`src/rtl/neuron_stream.sv`:
```
// rtl/neuron_stream.sv - streaming multiply-accumulate neuron with bias, selectable activation and output saturation
module neuron_stream #(
   parameter int DATA_W   = 8,
   parameter int N_INPUTS = 4,
   parameter int OUT_W    = 16
) (
   input  logic                     clk,
   input  logic                     rst,
   input  logic                     in_valid,
   output logic                     in_ready,
   input  logic signed [DATA_W-1:0] x,
   input  logic signed [DATA_W-1:0] w,
   input  logic                     in_last,
   input  logic signed [DATA_W-1:0] bias,
   input  logic [1:0]               act_mode,
   output logic                     y_valid,
   input  logic                     y_ready,
   output logic signed [OUT_W-1:0]  y,
   output logic                     y_sat,
   output logic                     y_frame_err
);

   // Accumulator is sized so N_INPUTS worst-case products plus a bias cannot overflow.
   localparam int ACC_W = 2*DATA_W + $clog2(N_INPUTS) + 1;
   localparam int CNT_W = $clog2(N_INPUTS + 1);
   // One guard bit above the wider of accumulator/output keeps the saturation compare exact.
   localparam int SAT_W = ((ACC_W > OUT_W) ? ACC_W : OUT_W) + 1;

   localparam logic [CNT_W-1:0] LAST_CNT = CNT_W'(N_INPUTS - 1);
   localparam logic signed [ACC_W-1:0] CLIP_MAX =
      {{(ACC_W-DATA_W+1){1'b0}}, {(DATA_W-1){1'b1}}};
   localparam logic signed [SAT_W-1:0] OUT_MAX =
      {{(SAT_W-OUT_W+1){1'b0}}, {(OUT_W-1){1'b1}}};
   localparam logic signed [SAT_W-1:0] OUT_MIN =
      {{(SAT_W-OUT_W+1){1'b1}}, {(OUT_W-1){1'b0}}};

   localparam logic [1:0] MODE_RELU  = 2'b01;
   localparam logic [1:0] MODE_CLIP  = 2'b10;
   localparam logic [1:0] MODE_LEAKY = 2'b11;

   typedef enum logic [1:0] {ACCUM, BIAS, ACT, OUT} state_t;

   state_t                    state_q, state_d;
   logic signed [ACC_W-1:0]   acc_q, acc_d;
   logic [CNT_W-1:0]          cnt_q, cnt_d;
   logic                      err_q, err_d;
   logic [1:0]                mode_q, mode_d;
   logic signed [DATA_W-1:0]  bias_q, bias_d;
   logic signed [ACC_W-1:0]   sum_q, sum_d;
   logic signed [OUT_W-1:0]   y_q, y_d;
   logic                      y_valid_q, y_valid_d;
   logic                      y_sat_q, y_sat_d;
   logic                      y_err_q, y_err_d;

   logic signed [2*DATA_W-1:0] prod;
   logic signed [ACC_W-1:0]    prod_ext;
   logic signed [ACC_W-1:0]    bias_ext;
   logic signed [ACC_W-1:0]    act_val;
   logic signed [SAT_W-1:0]    act_wide;
   logic signed [OUT_W-1:0]    sat_val;
   logic                       sat_flag;

   // Operands are sign-extended to full product width so the low bits form the signed product.
   assign prod     = {{DATA_W{x[DATA_W-1]}}, x} * {{DATA_W{w[DATA_W-1]}}, w};
   assign prod_ext = {{(ACC_W-2*DATA_W){prod[2*DATA_W-1]}}, prod};
   assign bias_ext = {{(ACC_W-DATA_W){bias_q[DATA_W-1]}}, bias_q};

   assign in_ready    = (state_q == ACCUM);
   assign y_valid     = y_valid_q;
   assign y           = y_q;
   assign y_sat       = y_sat_q;
   assign y_frame_err = y_err_q;

   // Activation on the biased sum, using the mode latched at the start of the frame.
   always_comb begin
      act_val = sum_q;
      case (mode_q)
         MODE_RELU: begin
            if (sum_q[ACC_W-1]) act_val = '0;
         end
         MODE_CLIP: begin
            if (sum_q[ACC_W-1])       act_val = '0;
            else if (sum_q > CLIP_MAX) act_val = CLIP_MAX;
         end
         MODE_LEAKY: begin
            if (sum_q[ACC_W-1]) act_val = sum_q >>> 3;
         end
         default: act_val = sum_q;
      endcase
   end

   // Clamp the activated value into the output range; only this clamp raises y_sat.
   always_comb begin
      act_wide = {{(SAT_W-ACC_W){act_val[ACC_W-1]}}, act_val};
      sat_flag = 1'b0;
      sat_val  = act_wide[OUT_W-1:0];
      if (act_wide > OUT_MAX) begin
         sat_val  = OUT_MAX[OUT_W-1:0];
         sat_flag = 1'b1;
      end else if (act_wide < OUT_MIN) begin
         sat_val  = OUT_MIN[OUT_W-1:0];
         sat_flag = 1'b1;
      end
   end

   // Frame sequencing: accumulate beats, add bias, activate, then hold the result until taken.
   always_comb begin
      state_d   = state_q;
      acc_d     = acc_q;
      cnt_d     = cnt_q;
      err_d     = err_q;
      mode_d    = mode_q;
      bias_d    = bias_q;
      sum_d     = sum_q;
      y_d       = y_q;
      y_valid_d = y_valid_q;
      y_sat_d   = y_sat_q;
      y_err_d   = y_err_q;
      case (state_q)
         ACCUM: begin
            if (in_valid) begin
               cnt_d = cnt_q + CNT_W'(1);
               if (cnt_q == '0) begin
                  acc_d  = prod_ext;
                  mode_d = act_mode;
               end else begin
                  acc_d = acc_q + prod_ext;
               end
               if (in_last || (cnt_q == LAST_CNT)) begin
                  bias_d  = bias;
                  err_d   = !in_last;
                  state_d = BIAS;
               end
            end
         end
         BIAS: begin
            sum_d   = acc_q + bias_ext;
            state_d = ACT;
         end
         ACT: begin
            y_d       = sat_val;
            y_sat_d   = sat_flag;
            y_err_d   = err_q;
            y_valid_d = 1'b1;
            state_d   = OUT;
         end
         OUT: begin
            if (y_ready) begin
               y_valid_d = 1'b0;
               acc_d     = '0;
               cnt_d     = '0;
               err_d     = 1'b0;
               state_d   = ACCUM;
            end
         end
         default: state_d = ACCUM;
      endcase
   end

   // State register; reset discards any partial frame or pending result.
   always_ff @(posedge clk) begin
      if (rst) begin
         state_q   <= ACCUM;
         acc_q     <= '0;
         cnt_q     <= '0;
         err_q     <= 1'b0;
         mode_q    <= '0;
         bias_q    <= '0;
         sum_q     <= '0;
         y_q       <= '0;
         y_valid_q <= 1'b0;
         y_sat_q   <= 1'b0;
         y_err_q   <= 1'b0;
      end else begin
         state_q   <= state_d;
         acc_q     <= acc_d;
         cnt_q     <= cnt_d;
         err_q     <= err_d;
         mode_q    <= mode_d;
         bias_q    <= bias_d;
         sum_q     <= sum_d;
         y_q       <= y_d;
         y_valid_q <= y_valid_d;
         y_sat_q   <= y_sat_d;
         y_err_q   <= y_err_d;
      end
   end

endmodule
```
`config.mk`:
```
export PLATFORM = asap7
export DESIGN_NAME = neuron_stream
export DESIGN_NICKNAME = d
export VERILOG_FILES = /design/src/rtl/neuron_stream.sv
export SDC_FILE = /design/constraint.sdc
export NUM_CORES = 1
export LEC_CHECK = 0
export BUFFER_PORTS_ARGS = -buffer_cell BUFx2_ASAP7_75t_R
export CAP_MARGIN = 30
export CORE_MARGIN = 1.2
export CORE_UTILIZATION = 50
export CORNER = BC
export DETAILED_ROUTE_END_ITERATION = 16
export HOLD_SLACK_MARGIN = 15.0
export PLACE_DENSITY = 0.7
export SETUP_SLACK_MARGIN = 40.0
export SYNTH_ARGS = -nofsm -noshare
export SYNTH_HDL_FRONTEND = slang
export SYNTH_SLANG_ARGS = --single-unit
export TNS_END_PERCENT = 100
```
`constraint.sdc`:
```
# times in ps, capacitances in fF
create_clock -name clk -period 780 [get_ports clk]
set_input_delay 78 -clock clk [delete_from_list [all_inputs] [get_ports clk]]
set_output_delay 78 -clock clk [all_outputs]
set_load 1 [all_outputs]
```
==> metrics, run 1 <==
Crit Path Category input pin to flop; boundary pin count 51; die area 292 sq um; Yosys reg bits 73; slowest cell delay on critical path 132 ps; Detailed Route Iter0 Violations 220; Reg clk slew, reported paths 17 ps; Hold Fails Final Rpt 0; largest net degree at the start of global routing 29; Die Wd 17.1 um; RSZ-0062 raised after global routing no; CP cell instances BUFx2, INVx1, NOR2x1, FAx1, FAx1, FAx1, INVx1, FAx1, NAND2x1, AO32x1, AOI21x1, XNOR2x2, OR2x2, AND2x2, AOI211x1, MAJx2, AO32x1, OR4x1, NAND3x1; drt first pass iters 4; Tcrit/Tclk final 85.5%; vias in the first global route 6665; synthesized cell area 108 sq um; Post-Syn Nets 964; CP Max Fanout 10; CTS Buf Count 9; vias per inst 7.20; number of diodes 0; # hold bufs at CTS 0; Max Transition Viols Final 0; Layout Nets 965; headroom to the max-slew limit 41.1%; min Tclk post-route 667 ps; Max IR drop VDD 2940 uV; Sequential Area 21.3 sq um; total design power 1230 uW; clock tree from TritonCTS built; IO buf count 50; reg-to-reg slack, setup 278 ps; Residual DRC 0; Hold Path Sink bias_q[1]; Leakage 0.0763 uW; Setup TNS 0 ps; H-tree depth 3; Total GRT Usage 7.59%; GRT M4 Usage 1.58%; deepest clock path buffer count 2; Layout fillers 1104; Syn Area/Cell 0.123 sq um; hpwl dp 1.40 mm; most frequent CP cell FAx1; Routed WL 1.76 mm; non-filler instance count after layout 989; Critical Path RT 816 ps; Min-Delay Path Depth 2; multi-input logic area 75.8 sq um; status complete, no violations; Achievable Freq 1500 MHz; FF-to-FF path depth 22; Hold Path Class input pin to flop; Syn Inst Count 878; Slew @ Worst Pin 189 ps; Final Skew 4.02 ps; critical path's slowest cell FAx1; synth warn 1; Initial Util 51.5%; Rows 53; Root Buffer BUFx4; Num Clock Sinks 73; Via Count 7119; placed cells 974; core area 209 sq um; Congestion Overflow GR 0; GRT Max-Usage Layer M2; Seq/Total Area, Yosys 19.8%; Worst R2R Start acc_q[0]; CP arrival 702 ps; P per Cell Area 11000 mW/mm^2; wire length per cell 1.78 um; clock latency on the worst-skew pair 48 ps; Critical Path Start Type input pin; M3 Usage GRT 16.5%; routability cong. 0.545; # setup viols final 0; critical path endpoint category flop; first-pass GRT wire length 2.99 mm; reg2reg end acc_q[16]; GR Layer Usage M2 16.9%; Hold Crit Start bias[1]; Layout area overhead 3.87%; layout cell share with drive strength beyond 1 40.4%; Die H 17.1 um; post-synth cell types 42; post-CTS sizing 0; Post-CTS Setup Inserts 0; post-route antenna net violation count 0; max cap viols 0
[area by class of cell]
class / count / area share (%)
clock inverters: 1 / 0.0651
flip-flops and latches: 73 / 19.0
inverters: 133 / 5.20
clock buffers: 14 / 1.55
repair buffers: 52 / 3.70
multi-input cells: 610 / 67.7
well taps: 106 / 2.76
[per-stage QoR]
| stage | utilization, % | area (sq um) | hold slack, ps | worst slack [ps] |
|---|---|---|---|---|
| after global routing | 53.5 | 112 | 46.7 | 90.5 |
| final | 53.5 | 112 | 49.2 | 113 |
| after floorplan | - | 108 | 49.4 | 114 |
| after detailed placement | 52.6 | 110 | 51.4 | 60.7 |
| after CTS | 53.5 | 112 | 48.4 | 112 |
| after global placement | 52.4 | 110 | 51.1 | 70.2 |
[power breakdown]
part / internal [uW] / switching, uW / leakage, uW
Combinational: 485 / 430 / 0.0630
Sequential: 176 / 36.5 / 0.0119
Clock: 54.5 / 49.2 / 0.00145
Total: 716 / 515 / 0.0763
[layer usage]
metal | wire [um] | part of all wire, % | vias to the layer above
M5 | 28 | 1.6 | 0
M3 | 917 | 52 | 267
M6 | 0 | 0 | 0
M7 | 0 | 0 | -
M2 | 682 | 39 | 3994
M4 | 129 | 7.3 | 25
M1 | - | - | 2833
[cells by family (layout without fill, tap and decap cells)]
| group | Yosys count | count (layout) | share of synthesized area (%) |
|---|---|---|---|
| and+or+nand+nor | 229 | 229 | 19.2 |
| AOI/OAI and AO/OA | 219 | 219 | 25.3 |
| buffers and inverters | 195 | 200 | 9.92 |
| xor gates and xnor gates | 88 | 88 | 13.2 |
| adders and majority gates | 74 | 74 | 12.7 |
| DFF | 73 | 73 | 19.8 |
[worst max-delay path, delay by kind of cell]
family | cells | cell delay, ps
AO/OA/AOI/OAI | 4 | 88
XOR/XNOR | 1 | 29
adder cells (fa/ha/maj) | 5 | 310
buffers and inverters | 3 | 57
AND/OR/NAND/NOR | 6 | 136
[registers in the layout (all words and copies together), names as in the netlist]
signal / cells
acc_q: 19
bias_q: 8
cnt_q: 3
err_q: 1
mode_q: 2
state_q: 2
sum_q: 19
y: 16
y_frame_err: 1
y_sat: 1
y_valid: 1
[how the worst max path moves through the flow]
stage | start | endpoint | slack, ps | cells after the start
finish | w[7] | acc_q[16] | 113 | 19
global route | w[7] | acc_q[16] | 91 | 19
global placement | w[7] | acc_q[16] | 70 | 19
floorplan | x[2] | acc_q[16] | 114 | 24
detailed placement | w[7] | acc_q[16] | 61 | 19
CTS | w[7] | acc_q[16] | 112 | 19
[layout by cell type, fill, tap and decap left out, types with 3 or more instances in the layout]
cell / Yosys / routed
OR4x1: 4 / 4
AND3x1: 18 / 18
FAx1: 55 / 55
DFFHQNx1: 73 / 73
AOI21x1: 11 / 11
OA222x2: 10 / 10
OA22x2: 20 / 20
MAJx2: 19 / 19
AO221x1: 10 / 10
OAI21x1: 17 / 17
AO32x1: 8 / 8
BUFx2: 56 / 52
OR2x2: 13 / 13
AO21x1: 41 / 41
AND2x2: 65 / 65
OA21x2: 21 / 21
INVx1: 133 / 133
BUFx4: 0 / 9
NAND2x1: 51 / 51
AO22x1: 3 / 3
AOI211x1: 5 / 5
AOI22x1: 3 / 3
XNOR2x2: 53 / 53
OA31x2: 4 / 4
OA211x2: 49 / 49
OA221x2: 4 / 4
NOR2x1: 33 / 33
OAI22x1: 10 / 10
XNOR2x1: 4 / 4
XOR2x2: 29 / 29
AND4x1: 18 / 18
OR3x1: 21 / 21
[cells in the mapped netlist]
library cell | number | area (sq um)
NAND3x1 | 2 | 0.321
AO32x1 | 8 | 0.933
BUFx2 | 56 | 4.08
BUFx4f | 1 | 0.117
XOR2x1 | 2 | 0.350
NOR3x1 | 1 | 0.160
OA222x2 | 10 | 1.75
DFFHQNx1 | 73 | 21.3
OAI21x1 | 17 | 1.98
AO221x1 | 10 | 1.46
OAI22x1 | 10 | 1.46
BUFx3 | 1 | 0.0875
MAJx2 | 19 | 2.49
AOI211x1 | 5 | 0.875
AND2x2 | 65 | 5.69
AND4x1 | 18 | 1.84
OR5x1 | 2 | 0.233
AO22x1 | 3 | 0.394
FAx1 | 55 | 11.2
BUFx6f | 4 | 0.583
OR2x2 | 13 | 1.14
OA221x2 | 4 | 0.933
INVx1 | 133 | 5.82
XOR2x2 | 29 | 4.65
OR4x1 | 4 | 0.408
OR3x1 | 21 | 1.84
XNOR2x2 | 53 | 8.50
AO21x2 | 1 | 0.102
AND3x1 | 18 | 1.57
AO21x1 | 41 | 3.59
OA21x2 | 21 | 2.14
NOR2x1 | 33 | 2.89
OA31x2 | 4 | 0.875
AOI21x1 | 11 | 1.28
AO211x2 | 1 | 0.233
OA22x2 | 20 | 2.92
AO22x2 | 1 | 0.146
AOI22x1 | 3 | 0.437
OA211x2 | 49 | 5.72
AND5x1 | 1 | 0.117
NAND2x1 | 51 | 4.46
XNOR2x1 | 4 | 0.700
Power figures use the tool's default switching activity.
==> inputs of run 2 (changes only) <==
--- a/config.mk
+++ b/config.mk
@@ -12,7 +12,7 @@
 export CORNER = BC
 export DETAILED_ROUTE_END_ITERATION = 16
 export HOLD_SLACK_MARGIN = 15.0
-export PLACE_DENSITY = 0.7
+export PLACE_DENSITY = 0.71
 export SETUP_SLACK_MARGIN = 40.0
 export SYNTH_ARGS = -nofsm -noshare
 export SYNTH_HDL_FRONTEND = slang
==> run 2 against run 1 <==
Global-route usage barely moved. Flip-flop and latch count did not move. Sequential share of layout area barely moved. Largest power group unchanged. Non-clock buffer count did not move. Critical endpoint unchanged. Via count fell by 0.49%.
==> metrics, run 2 (same netlist as run 1, synthesis figures left out) <==
sequential power share 17.2%; CTS Buf Count 9; deepest clock path buffer count 2; Layout area overhead 3.94%; Setup TNS 0 ps; status complete, no violations; # hold bufs at CTS 0; Detailed Route Iter0 Violations 149; post-CTS sizing 0; max cap viols 0; CP arrival 709 ps; boundary pin count 51; Achievable Freq 1480 MHz; Switching Fraction 41.8%; # setup viols final 0; Total GRT Usage 7.63%; min Tclk post-route 673 ps; die area 292 sq um; commonest non-fill, non-tap cell in the layout INVx1; total design power 1240 uW; layout cell share with drive strength beyond 1 40.4%; RSZ-0062 raised after global routing no; hpwl dp 1.39 mm; number of diodes 0; vias per inst 7.16; routability cong. 0.539; Hold Path Class input pin to flop; Critical Path Start Type input pin; drt first pass iters 4; commonest non-fill, non-tap cells in the layout 133 x INVx1, 73 x DFFHQNx1, 65 x AND2x2; Sequential Area 21.3 sq um; M3 Wirelength 906 um; Max IR drop VDD 3050 uV; Slew @ Worst Pin 190 ps; Congestion Overflow GR 0; Reg clk slew, reported paths 18 ps; setup ws final 107 ps; post-route antenna net violation count 0; critical path endpoint category flop; M4 WL 131 um; wire length per cell 1.78 um; core area 209 sq um; Layout fillers 1130; multi-input logic area 75.8 sq um; clock latency on the worst-skew pair 47 ps; M2 routed wirelength after detailed routing 690 um; IO buf count 50; Die Wd 17.1 um; reg-to-reg slack, setup 280 ps; Max Transition Viols Final 0; P_int 720 uW; headroom to the max-slew limit 40.7%; Residual DRC 0; Initial Util 51.5%; vias in the first global route 6660; CP Max Fanout 10; Critical Path RT 815 ps; Layout Nets 965; switching component of the power 516 uW; Hold Fails Final Rpt 0; Via Count 7084; Num Clock Sinks 73; Tcrit/Tclk final 86.3%; Clk network pwr share 8.7%; Routed WL 1.76 mm; Crit Path Category input pin to flop; Final Skew 2.77 ps; Post-CTS Setup Inserts 0; Root Buffer BUFx4; first-pass GRT wire length 3.02 mm; Comb pwr share 74.1%; DP Worst Slack 57.3 ps; Die H 17.1 um; P per Cell Area 11000 mW/mm^2; largest net degree at the start of global routing 33; Rows 53; Leakage 0.0764 uW; H-tree depth 3; clock tree from TritonCTS built
==> run 2: cell types whose count changed in the layout (fill, tap and decap cells not counted) <==
cell	before	now
BUFx12	1	2
BUFx2	52	53
BUFx4f	2	0
==> run 2: through the flow <==
stage / hold WS (ps) / area (sq um) / util, % / instances
final: 50.1 / 112 / 53.5 / 989
after detailed placement: 51.2 / 110 / 52.6 / 974
after floorplan: 49.4 / 108 / - / 878
after CTS: 48.8 / 112 / 53.5 / 989
after global routing: 46.9 / 112 / 53.5 / 989
after global placement: 51.1 / 110 / 52.4 / 972
==> run 2: final cells by class <==
class,instances,area share (%)
multi-input combinational,610,67.7
sequential,73,19.0
clock inverter,1,0.0651
timing repair buffer,52,3.70
tap,106,2.76
inverter,133,5.19
clock buffer,14,1.61
==> run 2: power groups by stage <==
stage	registers (uW)	logic (uW)	clock network (uW)
6_report	213	915	108
5_1_grt	215	956	113
4_1_cts	212	918	109
3_5_place_dp	218	917	0
3_3_place_gp	217	910	0
2_1_floorplan	196	888	0
==> run 2: path summary, 6_finish.rpt <==
kind | startpoint | to | depth (start not counted)
max | w[7] | acc_q[16] | 19
min reg2reg | y_sat | y_sat | 2
max reg2reg | acc_q[0] | acc_q[16] | 22
min | bias[5] | bias_q[5] | 2
==> run 2: critical path: stages <==
cell and delay (ps):
BUFx2 15, INVx1 29, NOR2x1 22, FAx1 53, FAx1 61, FAx1 41, INVx1 13, FAx1 133
NAND2x1 33, AO32x1 23, AOI21x1 11, XNOR2x2 30, OR2x2 21, AND2x2 17, AOI211x1 28, MAJx2 27
AO32x1 25, OR4x1 29, NAND3x1 14
==> run 2: metal layers <==
layer | GRT usage [%] | vias to the layer above | part of all wire (%)
M6 | 0 | 0 | 0
M3 | 16.2 | 283 | 52
M5 | 1.58 | 2 | 1.5
M2 | 17.7 | 3937 | 39
M4 | 1.33 | 31 | 7.5
M1 | - | 2831 | -
M7 | 0 | - | 0
==> inputs of run 3 (changes only) <==
--- a/config.mk
+++ b/config.mk
@@ -10,6 +10,7 @@
 export CORE_MARGIN = 1.2
 export CORE_UTILIZATION = 50
 export CORNER = BC
+export CTS_BUF_LIST = BUFx16f_ASAP7_75t_R
 export DETAILED_ROUTE_END_ITERATION = 16
 export HOLD_SLACK_MARGIN = 15.0
 export PLACE_DENSITY = 0.71
==> constraint.sdc (replaced) <==
# times in ps, capacitances in fF
create_clock -name clk -period 643 [get_ports clk]
set_input_delay 64.3 -clock clk [delete_from_list [all_inputs] [get_ports clk]]
set_output_delay 64.3 -clock clk [all_outputs]
set_load 1 [all_outputs]
==> run 3 against run 2 <==
Cell area up 6.1%. Die area unchanged. Total power up 34%. First-iteration DRC count up 44%. Flip-flop and latch count unchanged. Worst hold slack worse by 4.5 ps. Register-to-register slack worse by 130 ps. Critical endpoint unchanged. Cell count up 4.6%. Global-route usage up 0.11 points. Sequential power up 22%. Critical path depth up 4. Sequential share of layout area down 1.1 points.
==> metrics, run 3 (same netlist as run 1, synthesis figures left out) <==
CTS Buf Count 9; CP Max Fanout 7; RSZ-0062 raised after global routing no; Hold Path Class input pin to flop; Detailed Route Iter0 Violations 214; total design power 1660 uW; Worst R2R Start acc_q[0]; Max IR drop VDD 5020 uV; Tcrit/Tclk final 91.0%; wire length per cell 1.76 um; reg2reg end acc_q[16]; CP arrival 610 ps; vias in the first global route 6705; routability cong. 0.544; core area 209 sq um; commonest non-fill, non-tap cell in the layout INVx1; post-route antenna net violation count 0; non-filler instance count after layout 1034; Leakage 0.0834 uW; Num Clock Sinks 73; IO buf count 50; Final Skew 5.00 ps; Die Wd 17.1 um; Layout area overhead 10.3%; Min-Delay Path Depth 2; Die H 17.1 um; Hold Fails Final Rpt 0; P per Cell Area 13900 mW/mm^2; Root Buffer BUFx16f; FF-to-FF path depth 22; drt first pass iters 4; die area 292 sq um; Layout Nets 1009; H-tree depth 3; status complete, no violations; number of diodes 0; Initial Util 51.5%; Slew @ Worst Pin 131 ps; # setup viols final 0; Rows 53; max cap viols 0; headroom to the max-slew limit 59.0%; Critical Path Start Type input pin; Crit Path Category input pin to flop; multi-input logic area 76.3 sq um; Sequential Area 21.3 sq um; Reg clk slew, reported paths 11 ps; hpwl dp 1.44 mm; min Tclk post-route 585 ps; critical path endpoint category flop; Total GRT Usage 7.74%; vias per inst 7.08; commonest non-fill, non-tap cells in the layout 134 x INVx1, 73 x DFFHQNx1, 60 x AND2x2; first-pass GRT wire length 3.06 mm; Critical Path RT 668 ps; layout cell share with drive strength beyond 1 43.6%; reg-to-reg slack, setup 153 ps; Congestion Overflow GR 0; deepest clock path buffer count 2; largest net degree at the start of global routing 29; placed cells 1004; Max Transition Viols Final 0; clock latency on the worst-skew pair 39 ps; Achievable Freq 1710 MHz; # hold bufs at CTS 0; boundary pin count 51; Layout fillers 1095; clock tree from TritonCTS built; Via Count 7317; Routed WL 1.82 mm; Hold Crit Start bias[3]; Residual DRC 0; Hold Path Sink bias_q[3]
## run 3: worst max-delay path, cell delays in order
cell and delay [ps]:
BUFx3 16, NAND2x1 14, FAx1 38, BUFx3 17, XOR2x2 25, FAx1 29
INVx1 12, FAx1 46, INVx1 20, FAx1 45, INVx1 14, FAx1 30
FAx1 30, OR2x2 24, OA31x2 20, AO22x2 20, OAI21x1 12, OA22x2 20
AOI211x1 15, MAJx2 27, AO32x1 25, OR4x1 27, NAND3x1 14
## run 3: how the worst max path moves through the flow
| stage | from | to | depth (start not counted) |
|---|---|---|---|
| floorplan | x[0] | acc_q[16] | 24 |
| global placement | w[2] | acc_q[16] | 22 |
| detailed placement | w[2] | acc_q[16] | 22 |
| CTS | x[4] | acc_q[16] | 25 |
| global route | w[4] | acc_q[16] | 23 |
| finish | x[2] | acc_q[16] | 23 |
## run 3: routing by layer
metal | part of all wire [%] | wire, um | global-route usage (%) | vias to the layer above
M7 | 0 | 0 | 0 | -
M6 | 0 | 0 | 0 | 0
M4 | 6.8 | 124 | 1.48 | 23
M2 | 40 | 720 | 17.8 | 4102
M1 | - | - | - | 2919
M5 | 1.4 | 26 | 1.62 | 0
M3 | 52 | 946 | 16.5 | 273
## run 3: stage by stage
| stage | area [sq um] | TNS, ps | utilization (%) | setup slack (ps) | hold slack [ps] |
|---|---|---|---|---|---|
| finish | 119 | 0 | 56.8 | 58.2 | 45.5 |
| global placement | 113 | 0 | 53.9 | 2.37 | 51.2 |
| CTS | 117 | 0 | 55.9 | 40.4 | 46.3 |
| detailed placement | 113 | -8.36 | 54.1 | -8.36 | 51.3 |
| floorplan | 110 | 0 | - | 18.6 | 49.4 |
| global route | 119 | 0 | 56.8 | 37.1 | 43.9 |
## run 3: repair_timing
action,in CTS,in global routing
setup buffers,3,11
endpoints found under the hold margin,0,0
pin swaps,3,25
setup endpoints to repair,1,3
gates resized for setup,0,24
## run 3: power by group
group / total [uW] / switching, uW / internal, uW
Combinational: 1170 / 532 / 640
Clock: 224 / 79.5 / 145
Sequential: 260 / 43.9 / 216
## run 3: layout make-up
type / instances / area share (%)
Multi-Input combinational cell: 610 / 64.2
Sequential cell: 73 / 17.9
Timing Repair Buffer: 96 / 7.40
Inverter: 133 / 4.91
Clock buffer: 10 / 2.70
Tap cell: 106 / 2.60
Clock inverter: 6 / 0.331
